The PDK used here is IHP SG13G2 with a modified .lib file: the timing, capacitance and power values were changed, while the .lef, .gds and wire RC files are unchanged. All results below are for the modified .lib, and differ from what the original PDK gives.

$ cat src/rtl/memory_access_pkg.sv
// memory_access_pkg: shared constants for the uDLX memory stage.
//   LW_OPCODE / SW_OPCODE : load/store opcodes (same values as the execute stage)
//   WORD_OFFSET_W         : byte-offset bits below a word address
//   is_word_aligned()     : true when the byte offset of an address is zero
package memory_access_pkg;

  localparam int unsigned OPCODE_W      = 6;
  localparam int unsigned WORD_OFFSET_W = 2;

  localparam logic [OPCODE_W-1:0] LW_OPCODE = 6'h23;
  localparam logic [OPCODE_W-1:0] SW_OPCODE = 6'h2b;

  function automatic logic is_word_aligned(input logic [WORD_OFFSET_W-1:0] lsb);
    return (lsb == WORD_OFFSET_W'(0));
  endfunction

endpackage

$ cat src/rtl/mem_wb_register.sv
// mem_wb_register: MEM/WB pipeline register.
//   clk, rst          : clock, asynchronous active-high reset
//   load_i            : retire strobe; produces a one-cycle wb_valid_o pulse
//   reg_wr_en_i, reg_wr_addr_i, data_i : writeback fields captured on load_i
//   wb_valid_o, wb_reg_wr_en_o, wb_reg_wr_addr_o, wb_data_o : registered outputs;
//   the fields hold until the next load.
module mem_wb_register #(
  parameter int unsigned DATA_WIDTH     = 32,
  parameter int unsigned REG_ADDR_WIDTH = 5
) (
  input  logic                      clk,
  input  logic                      rst,
  input  logic                      load_i,
  input  logic                      reg_wr_en_i,
  input  logic [REG_ADDR_WIDTH-1:0] reg_wr_addr_i,
  input  logic [DATA_WIDTH-1:0]     data_i,
  output logic                      wb_valid_o,
  output logic                      wb_reg_wr_en_o,
  output logic [REG_ADDR_WIDTH-1:0] wb_reg_wr_addr_o,
  output logic [DATA_WIDTH-1:0]     wb_data_o
);

  logic                      valid_q;
  logic                      wr_en_q;
  logic [REG_ADDR_WIDTH-1:0] wr_addr_q;
  logic [DATA_WIDTH-1:0]     data_q;

  // Valid is a pulse; payload fields are sticky between retires.
  always_ff @(posedge clk or posedge rst) begin
    if (rst) begin
      valid_q   <= 1'b0;
      wr_en_q   <= 1'b0;
      wr_addr_q <= '0;
      data_q    <= '0;
    end else begin
      valid_q <= load_i;
      if (load_i) begin
        wr_en_q   <= reg_wr_en_i;
        wr_addr_q <= reg_wr_addr_i;
        data_q    <= data_i;
      end
    end
  end

  assign wb_valid_o       = valid_q;
  assign wb_reg_wr_en_o   = wr_en_q;
  assign wb_reg_wr_addr_o = wr_addr_q;
  assign wb_data_o        = data_q;

endmodule

$ cat src/rtl/memory_access.sv
// memory_access: uDLX memory stage.
// Non-memory instructions retire through the MEM/WB register one cycle after
// acceptance. LW/SW run a single outstanding req/ack transaction on the data
// memory port and stall execute (ex_ready=0) until the ack.
// Ports:
//   clk, rst                      : clock, asynchronous active-high reset
//   ex_valid / ex_ready           : execute handshake (ex_ready decodes state only)
//   ex_opcode, ex_alu_result, ex_store_data, ex_reg_wr_en, ex_reg_wr_addr : instruction
//   dmem_req/we/addr/wdata        : registered memory request, stable until ack
//   dmem_ack, dmem_rdata          : memory completion and load data
//   wb_valid, wb_reg_wr_en, wb_reg_wr_addr, wb_data : writeback
// Build option MEM_ALIGN_CHECK_EN: adds mem_misalign_err; misaligned LW/SW
// retire immediately without a request. When undefined, dmem_addr[1:0] is
// forced to zero and every LW/SW issues a request.
module memory_access
  import memory_access_pkg::*;
#(
  parameter int unsigned DATA_WIDTH     = 32,
  parameter int unsigned ADDR_WIDTH     = 32,
  parameter int unsigned OPCODE_WIDTH   = 6,
  parameter int unsigned REG_ADDR_WIDTH = 5
) (
  input  logic                      clk,
  input  logic                      rst,
  input  logic                      ex_valid,
  output logic                      ex_ready,
  input  logic [OPCODE_WIDTH-1:0]   ex_opcode,
  input  logic [DATA_WIDTH-1:0]     ex_alu_result,
  input  logic [DATA_WIDTH-1:0]     ex_store_data,
  input  logic                      ex_reg_wr_en,
  input  logic [REG_ADDR_WIDTH-1:0] ex_reg_wr_addr,
  output logic                      dmem_req,
  output logic                      dmem_we,
  output logic [ADDR_WIDTH-1:0]     dmem_addr,
  output logic [DATA_WIDTH-1:0]     dmem_wdata,
  input  logic                      dmem_ack,
  input  logic [DATA_WIDTH-1:0]     dmem_rdata,
  output logic                      wb_valid,
  output logic                      wb_reg_wr_en,
  output logic [REG_ADDR_WIDTH-1:0] wb_reg_wr_addr,
  output logic [DATA_WIDTH-1:0]     wb_data
`ifdef MEM_ALIGN_CHECK_EN
  ,
  output logic                      mem_misalign_err
`endif
);

  typedef enum logic {
    ST_IDLE   = 1'b0,
    ST_ACCESS = 1'b1
  } state_e;

  state_e                    state_q;
  logic                      dmem_req_q;
  logic                      dmem_we_q;
  logic [ADDR_WIDTH-1:0]     dmem_addr_q;
  logic [DATA_WIDTH-1:0]     dmem_wdata_q;
  logic                      lat_wr_en_q;
  logic [REG_ADDR_WIDTH-1:0] lat_wr_addr_q;

  logic                      accept;
  logic                      is_lw;
  logic                      is_sw;
  logic                      is_mem;
  logic                      misalign;
  logic                      mem_done;
  logic [ADDR_WIDTH-1:0]     req_addr;

  logic                      wb_load_c;
  logic                      wb_en_d;
  logic [REG_ADDR_WIDTH-1:0] wb_addr_d;
  logic [DATA_WIDTH-1:0]     wb_data_d;

  assign ex_ready = (state_q == ST_IDLE);
  assign accept   = ex_valid & ex_ready;
  assign is_lw    = (ex_opcode == OPCODE_WIDTH'(LW_OPCODE));
  assign is_sw    = (ex_opcode == OPCODE_WIDTH'(SW_OPCODE));
  assign is_mem   = is_lw | is_sw;
  assign mem_done = (state_q == ST_ACCESS) & dmem_ack;

`ifdef MEM_ALIGN_CHECK_EN
  assign misalign = is_mem & ~is_word_aligned(ex_alu_result[WORD_OFFSET_W-1:0]);
  assign req_addr = ex_alu_result[ADDR_WIDTH-1:0];
`else
  // Word-addressed port: byte offset is dropped rather than trapped.
  assign misalign = 1'b0;
  assign req_addr = {ex_alu_result[ADDR_WIDTH-1:WORD_OFFSET_W], WORD_OFFSET_W'(0)};
`endif

  // Retire selection: pass-through, misaligned drop, or memory completion.
  always_comb begin
    wb_load_c = 1'b0;
    wb_en_d   = 1'b0;
    wb_addr_d = lat_wr_addr_q;
    wb_data_d = '0;
    if (accept) begin
      if (!is_mem) begin
        wb_load_c = 1'b1;
        wb_en_d   = ex_reg_wr_en;
        wb_addr_d = ex_reg_wr_addr;
        wb_data_d = ex_alu_result;
      end else if (misalign) begin
        wb_load_c = 1'b1;
        wb_addr_d = ex_reg_wr_addr;
      end
    end else if (mem_done) begin
      wb_load_c = 1'b1;
      if (!dmem_we_q) begin
        wb_en_d   = lat_wr_en_q;
        wb_data_d = dmem_rdata;
      end
    end
  end

  // Request FSM; request fields are captured on accept and held through ACCESS.
  always_ff @(posedge clk or posedge rst) begin
    if (rst) begin
      state_q       <= ST_IDLE;
      dmem_req_q    <= 1'b0;
      dmem_we_q     <= 1'b0;
      dmem_addr_q   <= '0;
      dmem_wdata_q  <= '0;
      lat_wr_en_q   <= 1'b0;
      lat_wr_addr_q <= '0;
    end else begin
      case (state_q)
        ST_IDLE: begin
          if (accept && is_mem && !misalign) begin
            state_q       <= ST_ACCESS;
            dmem_req_q    <= 1'b1;
            dmem_we_q     <= is_sw;
            dmem_addr_q   <= req_addr;
            dmem_wdata_q  <= ex_store_data;
            lat_wr_en_q   <= ex_reg_wr_en;
            lat_wr_addr_q <= ex_reg_wr_addr;
          end
        end
        ST_ACCESS: begin
          if (dmem_ack) begin
            state_q    <= ST_IDLE;
            dmem_req_q <= 1'b0;
          end
        end
        default: begin
          state_q    <= ST_IDLE;
          dmem_req_q <= 1'b0;
        end
      endcase
    end
  end

  assign dmem_req   = dmem_req_q;
  assign dmem_we    = dmem_we_q;
  assign dmem_addr  = dmem_addr_q;
  assign dmem_wdata = dmem_wdata_q;

`ifdef MEM_ALIGN_CHECK_EN
  logic misalign_err_q;

  // One-cycle error pulse, coincident with the dropped instruction's wb_valid.
  always_ff @(posedge clk or posedge rst) begin
    if (rst) begin
      misalign_err_q <= 1'b0;
    end else begin
      misalign_err_q <= accept & misalign;
    end
  end

  assign mem_misalign_err = misalign_err_q;
`endif

  mem_wb_register #(
    .DATA_WIDTH     (DATA_WIDTH),
    .REG_ADDR_WIDTH (REG_ADDR_WIDTH)
  ) u_mem_wb (
    .clk              (clk),
    .rst              (rst),
    .load_i           (wb_load_c),
    .reg_wr_en_i      (wb_en_d),
    .reg_wr_addr_i    (wb_addr_d),
    .data_i           (wb_data_d),
    .wb_valid_o       (wb_valid),
    .wb_reg_wr_en_o   (wb_reg_wr_en),
    .wb_reg_wr_addr_o (wb_reg_wr_addr),
    .wb_data_o        (wb_data)
  );

endmodule

$ cat config.mk
export PLATFORM = ihp-sg13g2
export DESIGN_NAME = memory_access
export DESIGN_NICKNAME = d
export VERILOG_FILES = /design/src/rtl/memory_access_pkg.sv /design/src/rtl/mem_wb_register.sv /design/src/rtl/memory_access.sv
export SDC_FILE = /design/constraint.sdc
export NUM_CORES = 1
export LEC_CHECK = 0
export ABC_AREA = 1
export BUFFER_PORTS_ARGS = -buffer_cell sg13g2_buf_2
export CAP_MARGIN = 25
export CORE_UTILIZATION = 55
export DETAILED_ROUTE_END_ITERATION = 8
export HOLD_SLACK_MARGIN = 0.05
export LIB_FILES = /design/modified/sg13g2_stdcell_typ_1p20V_25C.lib
export PLACE_DENSITY = 0.88
export SYNTH_ARGS = -nofsm -noshare
export SYNTH_HDL_FRONTEND = slang
export SYNTH_HIERARCHICAL = 1
export SYNTH_SLANG_ARGS = --single-unit
$ cat constraint.sdc
create_clock -name clk -period 4.2 [get_ports clk]
set_clock_uncertainty 0.1 [all_clocks]
set_input_delay 0.84 -clock clk [delete_from_list [all_inputs] [get_ports clk]]
set_output_delay 0.84 -clock clk [all_outputs]
set_load 0.01 [all_outputs]
$ cat ihp-sg13g2_excerpts/config.mk
# From ihp-sg13g2/config.mk (excerpt)
# A value set with ?= is a default, which the design's own settings replace.
export DONT_USE_CELLS += \
sg13g2_lgcp_1 \
sg13g2_sighold \
sg13g2_slgcp_1 \
sg13g2_dfrbp_2
export CORE_MARGIN ?= 17.5
export PLACE_DENSITY ?= 0.65
export MIN_ROUTING_LAYER    ?= Metal2
export MAX_ROUTING_LAYER    ?= Metal5
$ cat ihp-sg13g2_excerpts/tech.lef
# From ihp-sg13g2/lef/sg13g2_tech.lef (excerpt)
LAYER Metal1
  TYPE ROUTING ;
  DIRECTION HORIZONTAL ;
  PITCH 0.42 ;
  WIDTH 0.16 ;
END Metal1
LAYER Metal2
  TYPE ROUTING ;
  DIRECTION VERTICAL ;
  PITCH 0.48 ;
  WIDTH 0.20 ;
END Metal2
LAYER Metal3
  TYPE ROUTING ;
  DIRECTION HORIZONTAL ;
  PITCH 0.42 ;
  WIDTH 0.20 ;
END Metal3
LAYER Metal4
  TYPE ROUTING ;
  DIRECTION VERTICAL ;
  PITCH 0.48 ;
  WIDTH 0.20 ;
END Metal4
LAYER Metal5
  TYPE ROUTING ;
  DIRECTION HORIZONTAL ;
  PITCH 0.42 ;
  WIDTH 0.20 ;
END Metal5
# From ihp-sg13g2/lef/sg13g2_stdcell.lef (excerpt)
SITE CoreSite
  CLASS CORE ;
  SIZE 0.48 BY 3.78 ;
END CoreSite
$ cat ihp-sg13g2_excerpts/setRC.tcl
# From ihp-sg13g2/setRC.tcl (excerpt)
# kohm/um and pF/um, for estimates until the routed wires are extracted.
set_layer_rc -layer Metal2 -resistance 2.53519E-03 -capacitance 1.69121E-04
set_layer_rc -layer Metal3 -resistance 1.54329E-03 -capacitance 1.82832E-04
set_layer_rc -layer Metal4 -resistance 6.31424E-04 -capacitance 1.66454E-04
set_layer_rc -layer Metal5 -resistance 6.84051E-04 -capacitance 8.57431E-05
set_wire_rc -signal -resistance 2.07259E-03 -capacitance 1.73072E-04
set_wire_rc -clock -resistance 2.48603E-03 -capacitance 1.44812E-04
$ cat ihp-sg13g2_excerpts/modified/cells.lib
/* modified .lib (not the original values) */
/* An excerpt, not the whole library; the values are the modified ones that the flow read. Cells:
   for some kinds of gate, the type with the most total area after synthesis of the first run. It
   also covers part of the worst setup path after synthesis of the first run. Some of that path's
   arcs have their delay table, with only the index points near the path's slews and loads. The
   other tables are samples, cut to their first index points. Other cells, attributes and tables are
   omitted. */
/* /design/modified/sg13g2_stdcell_typ_1p20V_25C.lib (modified) */
library (sg13g2_stdcell_typ_1p20V_25C) {
  delay_model : table_lookup;
  capacitive_load_unit (1,pf);
  leakage_power_unit : "1pW";
  time_unit : "1ns";
  voltage_unit : "1V";
  nom_voltage : 1.2;
  power_lut_template (POWER_7x7ds1) {
    variable_1 : input_transition_time;
    variable_2 : total_output_net_capacitance;
  }
  lu_table_template (TIMING_DELAY_7x7ds1) {
    variable_1 : input_net_transition;
    variable_2 : total_output_net_capacitance;
  }
  power_lut_template (passive_POWER_7x1ds1) {
    variable_1 : input_transition_time;
  }
  cell (sg13g2_buf_16) {
    area : 45.36;
    cell_leakage_power : 3089.42;
    pin (X) {
      direction : "output";
      function : "A";
      timing () {
        related_pin : "A";
        timing_sense : positive_unate;
        timing_type : combinational;
        cell_fall (TIMING_DELAY_7x7ds1) {
          index_1 ("0.0186, 0.0966, 0.174, 0.3294");
          index_2 ("0.001, 0.3744");
          values ( \
            "0.0997342, 0.204705", \
            "0.158248, 0.265263", \
            "0.197099, 0.30734", \
            "0.253293, 0.371183" \
          );
        }
      }
    }
    pin (A) {
      direction : "input";
      capacitance : 0.0189254;
    }
  }
  cell (sg13g2_buf_4) {
    area : 14.5152;
    pin (X) {
      direction : "output";
      function : "A";
      timing () {
        related_pin : "A";
        timing_sense : positive_unate;
        timing_type : combinational;
        cell_rise (TIMING_DELAY_7x7ds1) {
          index_1 ("0.0186, 0.0966, 0.174");
          index_2 ("0.001, 0.0936, 0.156");
          values ( \
            "0.111963, 0.231426, 0.300981", \
            "0.177848, 0.299179, 0.368372", \
            "0.224469, 0.349708, 0.418634" \
          );
        }
      }
    }
    pin (A) {
      direction : "input";
      capacitance : 0.00410939;
    }
  }
  cell (sg13g2_buf_8) {
    area : 23.5872;
    pin (X) {
      direction : "output";
      function : "A";
      timing () {
        related_pin : "A";
        timing_sense : positive_unate;
        timing_type : combinational;
        cell_rise (TIMING_DELAY_7x7ds1) {
          index_1 ("0.0186, 0.0966");
          index_2 ("0.001, 0.1872");
          values ( \
            "0.0882752, 0.203363", \
            "0.148012, 0.264958" \
          );
        }
      }
    }
    pin (A) {
      direction : "input";
      capacitance : 0.00950802;
    }
  }
  cell (sg13g2_dfrbpq_1) {
    area : 48.9888;
    cell_leakage_power : 1138.45;
    pin (Q) {
      direction : "output";
      function : "IQ";
      timing () {
        related_pin : "CLK";
        timing_sense : non_unate;
        timing_type : rising_edge;
        cell_rise (TIMING_DELAY_7x7ds1) {
          index_1 ("0.0186, 0.0966, 0.174");
          index_2 ("0.001, 0.0234, 0.039");
          values ( \
            "0.228216, 0.323472, 0.386713", \
            "0.283069, 0.379165, 0.442576", \
            "0.320546, 0.416465, 0.47986" \
          );
        }
      }
    }
    pin (CLK) {
      direction : "input";
      capacitance : 0.00282507;
      internal_power () {
        rise_power (passive_POWER_7x1ds1) {
          index_1 ("0.0186, 0.0966, 0.174");
          values ( \
            "0.0173435, 0.016737, 0.0167784" \
          );
        }
      }
    }
    pin (D) {
      direction : "input";
      capacitance : 0.00144801;
    }
    pin (RESET_B) {
      direction : "input";
      capacitance : 0.00518839;
    }
    ff (IQ,IQN) {
      clear : "RESET_B'";
      clocked_on : "CLK";
      next_state : "D";
    }
  }
  cell (sg13g2_inv_1) {
    area : 5.4432;
    cell_leakage_power : 82.5342;
    pin (Y) {
      direction : "output";
      function : "!(A)";
      timing () {
        related_pin : "A";
        timing_sense : negative_unate;
        timing_type : combinational;
        cell_rise (TIMING_DELAY_7x7ds1) {
          index_1 ("0.0186, 0.0966, 0.174");
          index_2 ("0.001, 0.0234, 0.039");
          values ( \
            "0.0203591, 0.0840479, 0.126856", \
            "0.0394351, 0.126105, 0.170619", \
            "0.0489647, 0.15942, 0.209125" \
          );
        }
      }
    }
    pin (A) {
      direction : "input";
      capacitance : 0.00240866;
    }
  }
  cell (sg13g2_nand2_1) {
    area : 7.2576;
    cell_leakage_power : 151.117;
    pin (Y) {
      direction : "output";
      function : "!(A*B)";
      timing () {
        related_pin : "A";
        timing_sense : negative_unate;
        timing_type : combinational;
        cell_fall (TIMING_DELAY_7x7ds1) {
          index_1 ("0.0186, 0.0966, 0.174");
          index_2 ("0.0234, 0.039");
          values ( \
            "0.132832, 0.201035", \
            "0.177191, 0.246289", \
            "0.215282, 0.289103" \
          );
        }
      }
      internal_power () {
        related_pin : "B";
        rise_power (POWER_7x7ds1) {
          index_1 ("0.0186, 0.0966");
          index_2 ("0.001, 0.0234, 0.039");
          values ( \
            "0.00210997, 0.00226955, 0.00224286", \
            "0.00194495, 0.00212231, 0.00212793" \
          );
        }
      }
    }
    pin (A) {
      direction : "input";
      capacitance : 0.00253962;
    }
    pin (B) {
      direction : "input";
      capacitance : 0.00262075;
    }
  }
  cell (sg13g2_nand2_2) {
    area : 10.8864;
    pin (Y) {
      direction : "output";
      function : "!(A*B)";
      timing () {
        related_pin : "A";
        timing_sense : negative_unate;
        timing_type : combinational;
        cell_rise (TIMING_DELAY_7x7ds1) {
          index_1 ("0.0186, 0.0966, 0.174");
          index_2 ("0.001, 0.0468, 0.078");
          values ( \
            "0.0218759, 0.0927616, 0.139171", \
            "0.0416999, 0.138407, 0.186426", \
            "0.0512785, 0.17437, 0.228074" \
          );
        }
      }
    }
    pin (A) {
      direction : "input";
      capacitance : 0.00492063;
    }
    pin (B) {
      direction : "input";
      capacitance : 0.00502755;
    }
  }
  cell (sg13g2_nand3_1) {
    area : 9.072;
    pin (Y) {
      direction : "output";
      function : "!(A*B*C)";
      timing () {
        related_pin : "C";
        timing_sense : negative_unate;
        timing_type : combinational;
        cell_fall (TIMING_DELAY_7x7ds1) {
          index_1 ("0.0186, 0.0966");
          index_2 ("0.001, 0.0234");
          values ( \
            "0.0611517, 0.205989", \
            "0.0886954, 0.239426" \
          );
        }
      }
    }
    pin (A) {
      direction : "input";
      capacitance : 0.0025342;
    }
    pin (B) {
      direction : "input";
      capacitance : 0.00264835;
    }
    pin (C) {
      direction : "input";
      capacitance : 0.00262167;
    }
  }
  cell (sg13g2_nor2_2) {
    area : 10.8864;
    cell_leakage_power : 255.426;
    pin (Y) {
      direction : "output";
      function : "!(A+B)";
      timing () {
        related_pin : "A";
        timing_sense : negative_unate;
        timing_type : combinational;
        cell_rise (TIMING_DELAY_7x7ds1) {
          index_1 ("0.0186, 0.0966");
          index_2 ("0.001, 0.0234, 0.039");
          values ( \
            "0.0563343, 0.15187, 0.216731", \
            "0.0897012, 0.195764, 0.261763" \
          );
        }
      }
    }
    pin (A) {
      direction : "input";
      capacitance : 0.00475872;
    }
    pin (B) {
      direction : "input";
      capacitance : 0.00459554;
    }
  }
  cell (sg13g2_o21ai_1) {
    area : 9.072;
    cell_leakage_power : 227.952;
    pin (Y) {
      direction : "output";
      function : "!((A1+A2)*B1)";
      timing () {
        related_pin : "A2";
        timing_sense : negative_unate;
        timing_type : combinational;
        cell_rise (TIMING_DELAY_7x7ds1) {
          index_1 ("0.0186, 0.0966");
          index_2 ("0.001, 0.0234");
          values ( \
            "0.0555596, 0.205546", \
            "0.0835025, 0.239392" \
          );
        }
      }
      internal_power () {
        related_pin : "B1";
        rise_power (POWER_7x7ds1) {
          index_1 ("0.0186, 0.0966");
          index_2 ("0.001, 0.0234, 0.039");
          values ( \
            "0.00229577, 0.00299195, 0.00298162", \
            "0.00208786, 0.002672, 0.00272482" \
          );
        }
      }
    }
    pin (A1) {
      direction : "input";
      capacitance : 0.00289953;
    }
    pin (A2) {
      direction : "input";
      capacitance : 0.00287292;
    }
    pin (B1) {
      direction : "input";
      capacitance : 0.00276028;
    }
  }
  cell (sg13g2_tielo) {
    area : 7.2576;
    cell_leakage_power : 86.772;
    pin (L_LO) {
      direction : "output";
      function : "0";
    }
  }
}
# results with the modified .lib
# [Cells and area after synthesis of the first run, for the excerpt's cell types]
[synth_cell_usage] cell_type="dfrbpq_1" count=110 area_um2=5388.8
[synth_cell_usage] cell_type="nand2_1" count=241 area_um2=1749.1
[synth_cell_usage] cell_type="nand2_2" count=60 area_um2=653.2
[synth_cell_usage] cell_type="o21ai_1" count=35 area_um2=317.5
[synth_cell_usage] cell_type="buf_16" count=6 area_um2=272.2
[synth_cell_usage] cell_type="inv_1" count=39 area_um2=212.3
[synth_cell_usage] cell_type="buf_4" count=9 area_um2=130.6
[synth_cell_usage] cell_type="nand3_1" count=7 area_um2=63.5
[synth_cell_usage] cell_type="buf_8" count=2 area_um2=47.2
[synth_cell_usage] cell_type="nor2_2" count=2 area_um2=21.8
[synth_cell_usage] cell_type="tielo" count=1 area_um2=7.3
[synth_cell_usage] cell_type="types not in the excerpt (5)" count=102 area_um2=1016.1
[synth_cell_usage] cell_type="total" count=614 area_um2=9879.4

# [Slew, load and delay along the worst setup path after synthesis of the first run]
# Ideal clock, no wire load.
[synth_path_start] kind="in2reg" port_arrival_ns=0.8400
[synth_path_arcs] cell_type="nand3_1" arc="C to Y" edges="rise to fall" input_transition_ns=0.0000 load_pF=0.0051 arc_delay_ns=0.0807
[synth_path_arcs] cell_type="o21ai_1" arc="A2 to Y" edges="fall to rise" input_transition_ns=0.0694 load_pF=0.0030 arc_delay_ns=0.0872
[synth_path_arcs] cell_type="buf_2" arc="A to X" edges="rise to rise" input_transition_ns=0.0695 load_pF=0.0094 arc_delay_ns=0.1477
[synth_path_arcs] cell_type="buf_4" arc="A to X" edges="rise to rise" input_transition_ns=0.0525 load_pF=0.0347 arc_delay_ns=0.1844
[synth_path_arcs] cell_type="buf_8" arc="A to X" edges="rise to rise" input_transition_ns=0.0824 load_pF=0.0299 arc_delay_ns=0.1552
[synth_path_arcs] cell_type="nand2_1" arc="A to Y" edges="rise to fall" input_transition_ns=0.0491 load_pF=0.0322 arc_delay_ns=0.1888
[synth_path_arcs] cell_type="buf_16" arc="A to X" edges="fall to fall" input_transition_ns=0.2027 load_pF=0.0572 arc_delay_ns=0.2243
[synth_path_arcs] cell_type="buf_16" arc="A to X" edges="fall to fall" input_transition_ns=0.0537 load_pF=0.0484 arc_delay_ns=0.1395
[synth_path_arcs] cell_type="nand2_2" arc="A to Y" edges="fall to rise" input_transition_ns=0.0412 load_pF=0.0052 arc_delay_ns=0.0349
[synth_path_arcs] cell_type="nand2_2" arc="B to Y" edges="rise to fall" input_transition_ns=0.0340 load_pF=0.0015 arc_delay_ns=0.0420
[synth_capture] t_arrival_ns=2.1246 required_time_ns=3.9266 setup_slack_ns=1.8020

# results with the modified .lib
==> impl_results.md, run 1 <==
* Tot Pwr at 3.60 mW
* Fillers at 842
* Antenna violations before repair at 0
* Dominant cells by area after synthesis: dfrbpq_1 55%, nand2_1 18%, nand4_1 7.6%
* PD cells at 297 nW/um^2
* # setup viols final at 0
* Die Ht at 169 um
* Wire per inst at 26.4 um
* Hold Path Class: flop to flop
* FF-to-FF path depth at 10
* N_taps at 0
* Slowest stage cell, crit path: buf_1
* Largest net degree at the start of global routing at 17
* Post-synthesis simple-gate area fraction at 32.9%
* Worst-Margin Slew at 0.408 ns
* Clock tree sinks at 110
* Post-DP HPWL at 19.4 mm
* Synth Instances at 614
* Area of the multi-input gates at 3570 sq um
* Failing checks: max-fanout violations
* Status: finished with violations
* Pre-CTS WS at 1.22 ns
* Share of the synthesized area in the top cell type at 54.5%
* Core area at 17700 sq um
* Worst-path clk slew at 0.07 ns
* CTS buffer count at 17
* Global route overflow at 0
* Critical path buffers and inverters at 4
* CTS tree: done
* CTS Hold Bufs at 0
* Cells on Worst Hold Path at 2
* Root buffer cell: buf_4
* H-tree depth at 4
* Number of max-fanout violations in the final report at 1
* Most frequent CP cell: buf_1
* Reg area at 5390 sq um
* Final worst-path cycle share at 56.2%
* Num ports at 218
* Vias at 5067
* Wirelength, routed at 23.3 mm
* Hold EP: dmem_wdata[21]
* Placer's final routability congestion estimate at 0.586
* Final #Nets at 994
* CP max stage delay at 0.35 ns
* Seq/Total Area, Yosys at 54.5%
* RR Endpoint: u_mem_wb/wb_data_o[30]
* Final WS setup at 1.84 ns
* Warnings, synthesis at 4
* Critical Path RT at 4.55 ns
* Setup Fix Bufs, Post-CTS at 0
* Starting Density at 56.0%
* Unrepaired setup endpoints after global routing: false
* Yosys reg bits at 110
* First drt pass iteration count at 5
* GRT Resource Usage Total at 11.0%
* Netlist cell types at 16
* Die Wd at 169 um
* Clock Path Buffers at 2
* Sum Neg Setup Slack at 0 ns
* Post-synthesis xor/xnor area fraction at 0%
* ANT cells at 0
* Mean Syn Cell Area at 16.1 sq um
* LEAKAGE at 737 nW
* Crit Path Class: input pin to flop
* Dominant cell type by area after synthesis: dfrbpq_1
* Row cnt at 35
* Largest fanout on the critical path at 8
* Clock Latency Late Sink at 0.60 ns
* Slew HR at 83.7%
* Area delta synth->final at 22.9%
* Crit path DAT at 2.71 ns
* IR drop worst, VDD at 8.24 mV
* 1st-iter DRT viols at 290
* Cell family with most CP delay: buffers and inverters
* First-pass GRT wire length at 35.9 mm
* Worst setup EP type: flop
* Most frequent cells in the layout: 241 x nand2_1, 217 x buf_2, 110 x dfrbpq_1, 81 x buf_1, 69 x nand4_1
* Remaining DRCs at 0
* Critical path, cell by cell: buf_2, nand3_1, o21ai_1, nand2_1, buf_1, buf_1, buf_1, nand2_2, nand2_2
* HP Start: dmem_wdata[21]
* Vias in the first global route at 5280
* Worst r2r src: state_q
* Min Hold Slack at 0.305 ns
* Post-cts sizing count at 0
* DRT antenna net count at 0
* Reg-to-reg slack, setup at 1.86 ns
* Drt via density at 5.74
* Post-synthesis mux area share at 0%
* Final Hold Viols at 0
* Most common cell after layout, fill and taps aside: nand2_1
* Cell area after synthesis at 9880 sq um
* MaxCap Viol Count at 0
* Compound-cell area share of the yosys netlist at 3.21%
* Largest family of logic cells by synthesized area: simple AND/OR/NAND/NOR gates
* IO Port Bufs at 215
* CP Launch Type: input pin
* Max-slew violations at 0
* Min Tclk post-route at 2.36 ns
* Die ar. at 28600 sq um
* Share of cells above drive strength 1 at 33.7%
* Fmax at 0.423 GHz
==> area by class of cell <==
| cell class | count | share of cell area [%] |
|---|---|---|
| Sequential cell | 110 | 44.4 |
| Multi-Input combinational cell | 415 | 29.4 |
| Timing Repair Buffer | 296 | 20.9 |
| Clock buffer | 19 | 3.38 |
| Inverter | 40 | 1.84 |
| Tie cell | 2 | 0.120 |
==> power by group <==
part / switching (mW) / internal [mW] / total, mW
combinational: 0.199 / 0.193 / 0.392
clock: 0.246 / 0.370 / 0.616
sequential: 0.0603 / 2.53 / 2.59
total: 0.505 / 3.10 / 3.60
==> worst max-delay path by stage <==
stage	startpoint	endpoint	slack, ns	cells past startpoint
after floorplan	rst	dmem_addr[10]	1.60	1
after global placement	ex_opcode[5]	u_mem_wb/wb_reg_wr_addr_o[0]	1.33	9
after detailed placement	ex_opcode[5]	u_mem_wb/wb_data_o[30]	1.22	9
after CTS	ex_opcode[5]	u_mem_wb/wb_data_o[30]	1.85	9
after global routing	state_q	u_mem_wb/wb_data_o[30]	1.60	10
final	ex_opcode[5]	u_mem_wb/wb_data_o[30]	1.84	9
==> stage by stage <==
stage,util [%],area [sq um],std cells
2_1_floorplan,-,9890,615
3_3_place_gp,66.4,11700,863
3_5_place_dp,66.4,11700,863
4_1_cts,68.8,12100,882
5_1_grt,68.8,12100,882
6_report,68.8,12100,882
==> per-layer routing <==
metal / vias to the layer above / track usage (%) / wire (um)
Metal1: 2590 / - / -
Metal2: 2299 / 27.0 / 11600
Metal3: 176 / 17.7 / 10700
Metal4: 2 / 0.272 / 1010
Metal5: - / 0 / 9
==> flip-flops by register name, summed over array words and instances, names as in the netlist, 5 cells and up <==
signal / cells
dmem_addr: 30
dmem_wdata: 32
lat_wr_addr_q: 5
u_mem_wb/wb_data_o: 32
u_mem_wb/wb_reg_wr_addr_o: 5
==> cell families (layout without fill, tap and decap cells) <==
group,count (synthesis),in the layout
AND/OR/NAND/NOR,380,380
flip-flops,110,110
buffers and inverters,88,355
AO/OA/AOI/OAI,35,35
other,1,2
==> worst reg2reg max path: cells and delay by family (launching register included) <==
| family | cells | stage delay [ns] |
|---|---|---|
| buf+inv | 5 | 1.21 |
| simple gates | 4 | 0.42 |
| flops | 1 | 0.28 |
| compound gates | 1 | 0.17 |
==> Yosys cell counts <==
master    count
dfrbpq_1    110
tielo         1
buf_1        20
buf_4         9
nand3_1       7
nand2b_1      1
buf_2        11
buf_8         2
nand2_2      60
o21ai_1      35
inv_4         1
nand2_1     241
nand4_1      69
buf_16        6
inv_1        39
nor2_2        2
No activity file was read; power rests on OpenSTA's default activity.
==> run 2, diff against run 1 <==
--- a/config.mk
+++ b/config.mk
@@ -8,11 +8,11 @@
 export ABC_AREA = 1
 export BUFFER_PORTS_ARGS = -buffer_cell sg13g2_buf_2
 export CAP_MARGIN = 25
-export CORE_UTILIZATION = 55
+export CORE_UTILIZATION = 46
 export DETAILED_ROUTE_END_ITERATION = 8
 export HOLD_SLACK_MARGIN = 0.05
 export LIB_FILES = /design/modified/sg13g2_stdcell_typ_1p20V_25C.lib
-export PLACE_DENSITY = 0.88
+export PLACE_DENSITY = 0.78
 export SYNTH_ARGS = -nofsm -noshare
 export SYNTH_HDL_FRONTEND = slang
 export SYNTH_HIERARCHICAL = 1
==> constraint.sdc (replaced) <==
create_clock -name clk -period 1.9 [get_ports clk]
set_clock_uncertainty 0.1 [all_clocks]
set_input_delay 0.38 -clock clk [delete_from_list [all_inputs] [get_ports clk]]
set_output_delay 0.38 -clock clk [all_outputs]
set_load 0.01 [all_outputs]
# results with the modified .lib
==> run 2 against run 1 <==
- the flow still finishes with violations (max-fanout violations)
- final cell count increased by 12%
- sequential power increased by 120%
- non-clock buffer count increased by 104
- critical path type is now flop to flop
- largest cell class unchanged
- largest power group unchanged
- highest routed layer is now Metal4
==> impl_results.md, run 2 (synthesis gave the netlist of run 1 again) <==
* Status: finished with violations (unchanged)
* Failing checks: max-fanout violations (unchanged)
* Largest net degree at the start of global routing at 17 (unchanged)
* Post-cts sizing count at 0 (unchanged)
* CP Launch Type: flop (was input pin)
* PD cells at 630 nW/um^2 (was 297 nW/um^2)
* Most frequent cells in the layout: 240 x nand2_1, 234 x buf_2, 110 x dfrbpq_1, 92 x dlygate4sd3_1, 69 x nand4_1 (was 241 x nand2_1, 217 x buf_2, 110 x dfrbpq_1, 81 x buf_1, 69 x nand4_1)
* Length of routed wiring on Metal2 at 13.7 mm (was 11.6 mm)
* Vias in the first global route at 5404 (was 5280)
* Root buffer cell: buf_8 (was buf_4)
* Critical path, cell by cell: inv_1, nand2_1, inv_1, o21ai_1, buf_2, buf_1, o21ai_1, nand2_1, nand2_1 (was buf_2, nand3_1, o21ai_1, nand2_1, buf_1, buf_1, buf_1, nand2_2, nand2_2)
* IO Port Bufs at 215 (unchanged)
* Placer's final routability congestion estimate at 0.590 (was 0.586)
* Post-DP HPWL at 19.3 mm (was 19.4 mm)
* Area of the multi-input gates at 3570 sq um (about the same)
* Drt via density at 5.50 (was 5.74)
* Largest fanout on the critical path at 8 (unchanged)
* LEAKAGE at 964 nW (was 737 nW)
* Critical path buffers and inverters at 4 (unchanged)
* Cell family with most CP delay: buffers and inverters (unchanged)
* Worst-path clk slew at 0.05 ns (was 0.07 ns)
* Slew HR at 84.5% (was 83.7%)
* Fin util at 68.7% (was 68.8%)
* Wirelength, routed at 26.4 mm (was 23.3 mm)
* Area delta synth->final at 45.8% (was 22.9%)
* Critical Path RT at 2.15 ns (was 4.55 ns)
* Core area at 21000 sq um (was 17700 sq um)
* 1st-iter DRT viols at 326 (was 290)
* Global route overflow at 0 (unchanged)
* First-pass GRT wire length at 39.0 mm (was 35.9 mm)
* Wire per inst at 26.7 um (was 26.4 um)
* Reg area at 5390 sq um (unchanged)
* GRT Resource Usage Total at 10.4% (was 11.0%)
* Vias at 5424 (was 5067)
* Starting Density at 47.1% (was 56.0%)
* Final worst-path cycle share at 91.8%
* Worst-Margin Slew at 0.389 ns (was 0.408 ns)
* Most common cell after layout, fill and taps aside: nand2_1 (unchanged)
* Worst setup EP type: flop (unchanged)
* Crit Path Class: flop to flop (was input pin to flop)
* Final Hold Viols at 0 (unchanged)
* Pre-CTS WS at -0.0426 ns (was 1.22 ns)
* DR WL Metal3 at 11.8 mm (was 10.7 mm)
* Slowest stage cell, crit path: dfrbpq_1 (was buf_1)
* CTS tree: done (unchanged)
* Hold Path Class: input pin to flop (was flop to flop)
* First drt pass iteration count at 5 (unchanged)
* Remaining DRCs at 0 (unchanged)
* ANT cells at 0 (unchanged)
* Num ports at 218 (unchanged)
* Antenna violations before repair at 0 (unchanged)
* Max-slew violations at 0 (unchanged)
* Number of max-fanout violations in the final report at 1 (unchanged)
* Fmax at 0.573 GHz
* Crit path DAT at 1.99 ns (was 2.71 ns)
* # setup viols final at 0 (unchanged)
* Clock Latency Late Sink at 0.52 ns (was 0.60 ns)
* Die Wd at 182 um (was 169 um)
* Routed wl Metal4 at 881 um (was 1.01 mm)
* Min Tclk post-route at 1.74 ns
* Share of cells above drive strength 1 at 34.3% (was 33.7%)
* Die ar. at 33000 sq um (was 28600 sq um)
* Final WS setup at 0.156 ns (was 1.84 ns)
* Min Hold Slack at 0.0701 ns (was 0.305 ns)
* Die Ht at 182 um (was 169 um)
* Unrepaired setup endpoints after global routing: false (unchanged)
* Most frequent CP cell: nand2_1 (was buf_1)
* CTS buffer count at 17 (unchanged)
* Row cnt at 38 (was 35)
* Clock tree sinks at 110 (unchanged)
* IR drop worst, VDD at 9.46 mV (was 8.24 mV)
* Final #Nets at 1098 (was 994)
* MaxCap Viol Count at 0 (unchanged)
* H-tree depth at 4 (unchanged)
* DRT antenna net count at 0 (unchanged)
* N_taps at 0 (unchanged)
* Clock Path Buffers at 2 (unchanged)
* Fillers at 947 (was 842)
* CP max stage delay at 0.28 ns (was 0.35 ns)
run 2: report_power, final:
part / internal (mW) / switching [mW]
Combinational: 0.586 / 0.479
Clock: 1.59 / 0.664
Sequential: 5.62 / 0.129
run 2: what timing repair did:
| item | CTS | global route |
|---|---|---|
| setup endpoints to repair | 0 | 2 |
| setup buffers | 0 | 1 |
| hold endpoints to repair | 83 | 7 |
| hold buffers | 85 | 7 |
run 2: final timing paths:
path                                               end  slack [ns]                   from  cells past startpoint
worst min-delay path            u_mem_wb/wb_data_o[30]        0.07         dmem_rdata[30]                      5
worst min register to register   u_mem_wb/wb_data_o[1]        0.30  u_mem_wb/wb_data_o[1]                      2
worst max register to register   u_mem_wb/wb_data_o[3]        0.16                state_q                      9
min in group asynchronous             lat_wr_addr_q[0]        0.18                    rst                      2
worst max-delay path             u_mem_wb/wb_data_o[3]        0.16                state_q                      9
max in group asynchronous       u_mem_wb/wb_data_o[22]        0.95                    rst                      3
run 2: area by class of cell:
type	instances	area share, %
clock buffers	19	5.33
inverters	40	1.56
multi-input cells	415	24.8
flip-flops and latches	110	37.4
tie cells	2	0.101
repair buffers	400	30.8
run 2: routing by layer:
metal	track usage, %	vias to the layer above	part of all wire [%]
Metal5	0	-	0
Metal1	-	2807	-
Metal4	0.109	0	3.3
Metal3	16.2	154	45
Metal2	26.6	2463	52
run 2: per-stage QoR:
stage	total power, mW	cells	setup TNS [ns]	cell area (sq um)
floorplan	6.22	615	0	9890
global placement	6.71	873	0	12100
detailed placement	6.74	874	-0.309	12100
CTS	9.08	978	0	14300
global route	9.30	986	0	14400
finish	9.07	986	0	14400
run 2: worst min-delay path, cell delays in order:
cell and delay, ns:
buf_2 0.09, nand2_1 0.04, o21ai_1 0.05, nand2_2 0.04, nand2_2 0.04
==> run 3, diff against run 2 <==
--- a/config.mk
+++ b/config.mk
@@ -8,11 +8,12 @@
 export ABC_AREA = 1
 export BUFFER_PORTS_ARGS = -buffer_cell sg13g2_buf_2
 export CAP_MARGIN = 25
-export CORE_UTILIZATION = 46
+export CORE_UTILIZATION = 40
 export DETAILED_ROUTE_END_ITERATION = 8
 export HOLD_SLACK_MARGIN = 0.05
 export LIB_FILES = /design/modified/sg13g2_stdcell_typ_1p20V_25C.lib
-export PLACE_DENSITY = 0.78
+export PLACE_DENSITY = 0.69
+export REMOVE_ABC_BUFFERS = 1
 export SYNTH_ARGS = -nofsm -noshare
 export SYNTH_HDL_FRONTEND = slang
 export SYNTH_HIERARCHICAL = 1
# results with the modified .lib
==> run 3 against run 2 <==
- the flow still finishes with violations (max-fanout violations)
- die area increased by 12%
- largest cell class unchanged
- sequential share of layout area is 1.2 points lower
- via count decreased by 0.55%
- wire length up 0.11%
- global-route usage shrank 0.79 points
- hold slack better by 0.0073 ns
- largest power group unchanged
- utilization fell by 7.3 points
- flip-flop and latch count unchanged
- cell area up 3.4%
- count of clock-buffer cells in the layout is the same
==> impl_results.md, run 3 (synthesis gave the netlist of run 1 again) <==
* Antenna violations before repair at 0 (unchanged)
* First drt pass iteration count at 4 (was 5)
* Core area at 24300 sq um (was 21000 sq um)
* Hold Path Class: input pin to flop (unchanged)
* DRT antenna net count at 0 (unchanged)
* Die ar. at 36900 sq um (was 33000 sq um)
* Final Instance Count excl. Fillers at 1018 (was 986)
* Num ports at 218 (unchanged)
* Vias at 5394 (was 5424)
* CTS buffer count at 17 (unchanged)
* HP Start: dmem_rdata[3] (was dmem_rdata[30])
* MaxCap Viol Count at 0 (unchanged)
* Post-layout instance area at 14900 sq um (was 14400 sq um)
* Failing checks: max-fanout violations (unchanged)
* GRT Resource Usage Total at 9.65% (was 10.4%)
* Cell family with most CP delay: buffers and inverters (unchanged)
* LEAKAGE at 1230 nW (was 964 nW)
* Max-slew violations at 0 (unchanged)
* Final Hold Viols at 0 (unchanged)
* Starting Density at 40.7% (was 47.1%)
* Critical path buffers and inverters at 4 (unchanged)
* Crit. path cell count at 10 (was 9)
* FF-to-FF path depth at 9 (unchanged)
* Status: finished with violations (unchanged)
* Tot Pwr at 9.13 mW (was 9.07 mW)
* Unrepaired setup endpoints after global routing: false (unchanged)
* Clock tree sinks at 110 (unchanged)
* N_taps at 0 (unchanged)
* Cells on Worst Hold Path at 5 (unchanged)
* Final #Nets at 1130 (was 1098)
* Critical Path RT at 2.16 ns (was 2.15 ns)
* Die Wd at 192 um (was 182 um)
* Global route overflow at 0 (unchanged)
* ANT cells at 0 (unchanged)
* Worst-path clk slew at 0.06 ns (was 0.05 ns)
* Worst-Margin Slew at 0.365 ns (was 0.389 ns)
* Area delta synth->final at 50.7% (was 45.8%)
* Clock group share of total power at 24.9% (about the same)
* Largest net degree at the start of global routing at 17 (unchanged)
* First-pass GRT wire length at 40.0 mm (was 39.0 mm)
* Routed wl Metal4 at 637 um (was 881 um)
* Number of max-fanout violations in the final report at 1 (unchanged)
* Largest fanout on the critical path at 8 (unchanged)
* Die Ht at 192 um (was 182 um)
* Fmax at 0.574 GHz (was 0.573 GHz)
* Wirelength, routed at 26.4 mm (about the same)
* Remaining DRCs at 0 (unchanged)
* Post-DP HPWL at 20.2 mm (was 19.3 mm)
* Row cnt at 41 (was 38)
* Setup Fix Bufs, Post-CTS at 0 (unchanged)
* Hold EP: u_mem_wb/wb_data_o[3] (was u_mem_wb/wb_data_o[30])
* Crit Path Class: input pin to flop (was flop to flop)
* Min Tclk post-route at 1.74 ns (about the same)
* Sw frac at 14.0% (about the same)
* Clock Latency Late Sink at 0.53 ns (was 0.52 ns)
* CP Launch Type: input pin (was flop)
* Post-DP Area at 12500 sq um (was 12100 sq um)
* CTS tree: done (unchanged)
* P_int at 7.85 mW (was 7.79 mW)
* RR Endpoint: u_mem_wb/wb_reg_wr_en_o (was u_mem_wb/wb_data_o[3])
* Placer's final routability congestion estimate at 0.562 (was 0.590)
* Reg-to-reg slack, setup at 0.25 ns (was 0.16 ns)
* Post-cts sizing count at 0 (unchanged)
* Share of cells above drive strength 1 at 34.4% (was 34.3%)
* Final WS setup at 0.158 ns (was 0.156 ns)
* H-tree depth at 4 (unchanged)
* Worst r2r src: state_q (unchanged)
* Sequential share of power at 62.9% (was 63.4%)
* Clock Path Buffers at 2 (unchanged)
* Dpl cells at 897 (was 874)
* Length of routed wiring on Metal2 at 14.0 mm (was 13.7 mm)
* Pre-CTS WS at -0.124 ns (was -0.0426 ns)
* Crit path DAT at 2.01 ns (was 1.99 ns)
* IR drop worst, VDD at 8.84 mV (was 9.46 mV)
* Fillers at 1228 (was 947)
* Worst setup EP type: flop (unchanged)
* Final worst-path cycle share at 91.7% (was 91.8%)
* DR WL Metal3 at 11.8 mm (about the same)
* IO Port Bufs at 215 (unchanged)
* CP max stage delay at 0.55 ns (was 0.28 ns)
* PD cells at 613 nW/um^2 (was 630 nW/um^2)
* Root buffer cell: buf_8 (unchanged)
* 1st-iter DRT viols at 309 (was 326)
* Net switching power at 1.28 mW (was 1.27 mW)
* Most frequent cells in the layout: 241 x nand2_1, 241 x buf_2, 110 x dfrbpq_1, 102 x dlygate4sd3_1, 69 x nand4_1 (was 240 x nand2_1, 234 x buf_2, 110 x dfrbpq_1, 92 x dlygate4sd3_1, 69 x nand4_1)
* Drt via density at 5.30 (was 5.50)
* Slowest stage cell, crit path: dlygate4sd3_1 (was dfrbpq_1)
* Wire per inst at 25.9 um (was 26.7 um)
* Comb power frac at 12.2% (was 11.7%)
* Most frequent CP cell: nand2_1 (unchanged)
* # setup viols final at 0 (unchanged)
* Slew HR at 85.5% (was 84.5%)
* Critical path, cell by cell: dlygate4sd3_1, buf_2, nand2_1, nor2_2, buf_8, buf_2, nand2_1, o21ai_1, nand2_1, nand2_1 (was inv_1, nand2_1, inv_1, o21ai_1, buf_2, buf_1, o21ai_1, nand2_1, nand2_1)
* Vias in the first global route at 5675 (was 5404)
## run 3: worst max-delay path by stage
stage	from	end
floorplan	ex_valid	u_mem_wb/wb_data_o[0]
global placement	ex_opcode[5]	u_mem_wb/wb_data_o[0]
detailed placement	ex_opcode[4]	u_mem_wb/wb_reg_wr_addr_o[2]
CTS	dmem_ack	u_mem_wb/wb_data_o[13]
global route	dmem_ack	u_mem_wb/wb_data_o[3]
finish	dmem_ack	u_mem_wb/wb_reg_wr_en_o
## run 3: through the flow
stage          setup TNS [ns]  hold WS (ns)  utilization, %
2_1_floorplan         -188.41         0.263               -
3_3_place_gp                0         0.276            51.3
3_5_place_dp            -2.38         0.280            51.3
4_1_cts                     0        0.0561            61.4
5_1_grt                     0        0.0649            61.4
6_report                    0        0.0774            61.4
## run 3: cell type report
| type | count | area (sq um) | area share (%) |
|---|---|---|---|
| sequential | 110 | 5390 | 36.2 |
| timing repair buffer | 432 | 4930 | 33.1 |
| multi-input combinational | 415 | 3570 | 24.0 |
| clock buffer | 19 | 767 | 5.16 |
| inverter | 40 | 223 | 1.50 |
| tie | 2 | 14.5 | 0.0975 |
## run 3: timing repair
item | CTS | global route
hold buffers | 102 | 0
endpoints found under the setup margin | 0 | 0
endpoints found under the hold margin | 102 | 0
## run 3: power by group through the flow
stage | clock network, mW | registers, mW | logic [mW]
final | 2.27 | 5.74 | 1.11
after global routing | 2.39 | 5.77 | 1.21
after global placement | 0 | 5.82 | 0.942
after CTS | 2.31 | 5.74 | 1.11
after floorplan | 0 | 5.87 | 0.283
after detailed placement | 0 | 5.82 | 0.958
## run 3: worst min-delay path, stage by stage
cell and delay (ns):
buf_2 0.10, nand2_1 0.04, o21ai_1 0.04, nand2_1 0.04, nand2_1 0.05
## run 3: routing by layer
metal | global-route usage [%] | part of all wire (%)
Metal4 | 0.0725 | 2.4
Metal3 | 15.2 | 45
Metal2 | 24.2 | 53
Metal5 | 0 | 0
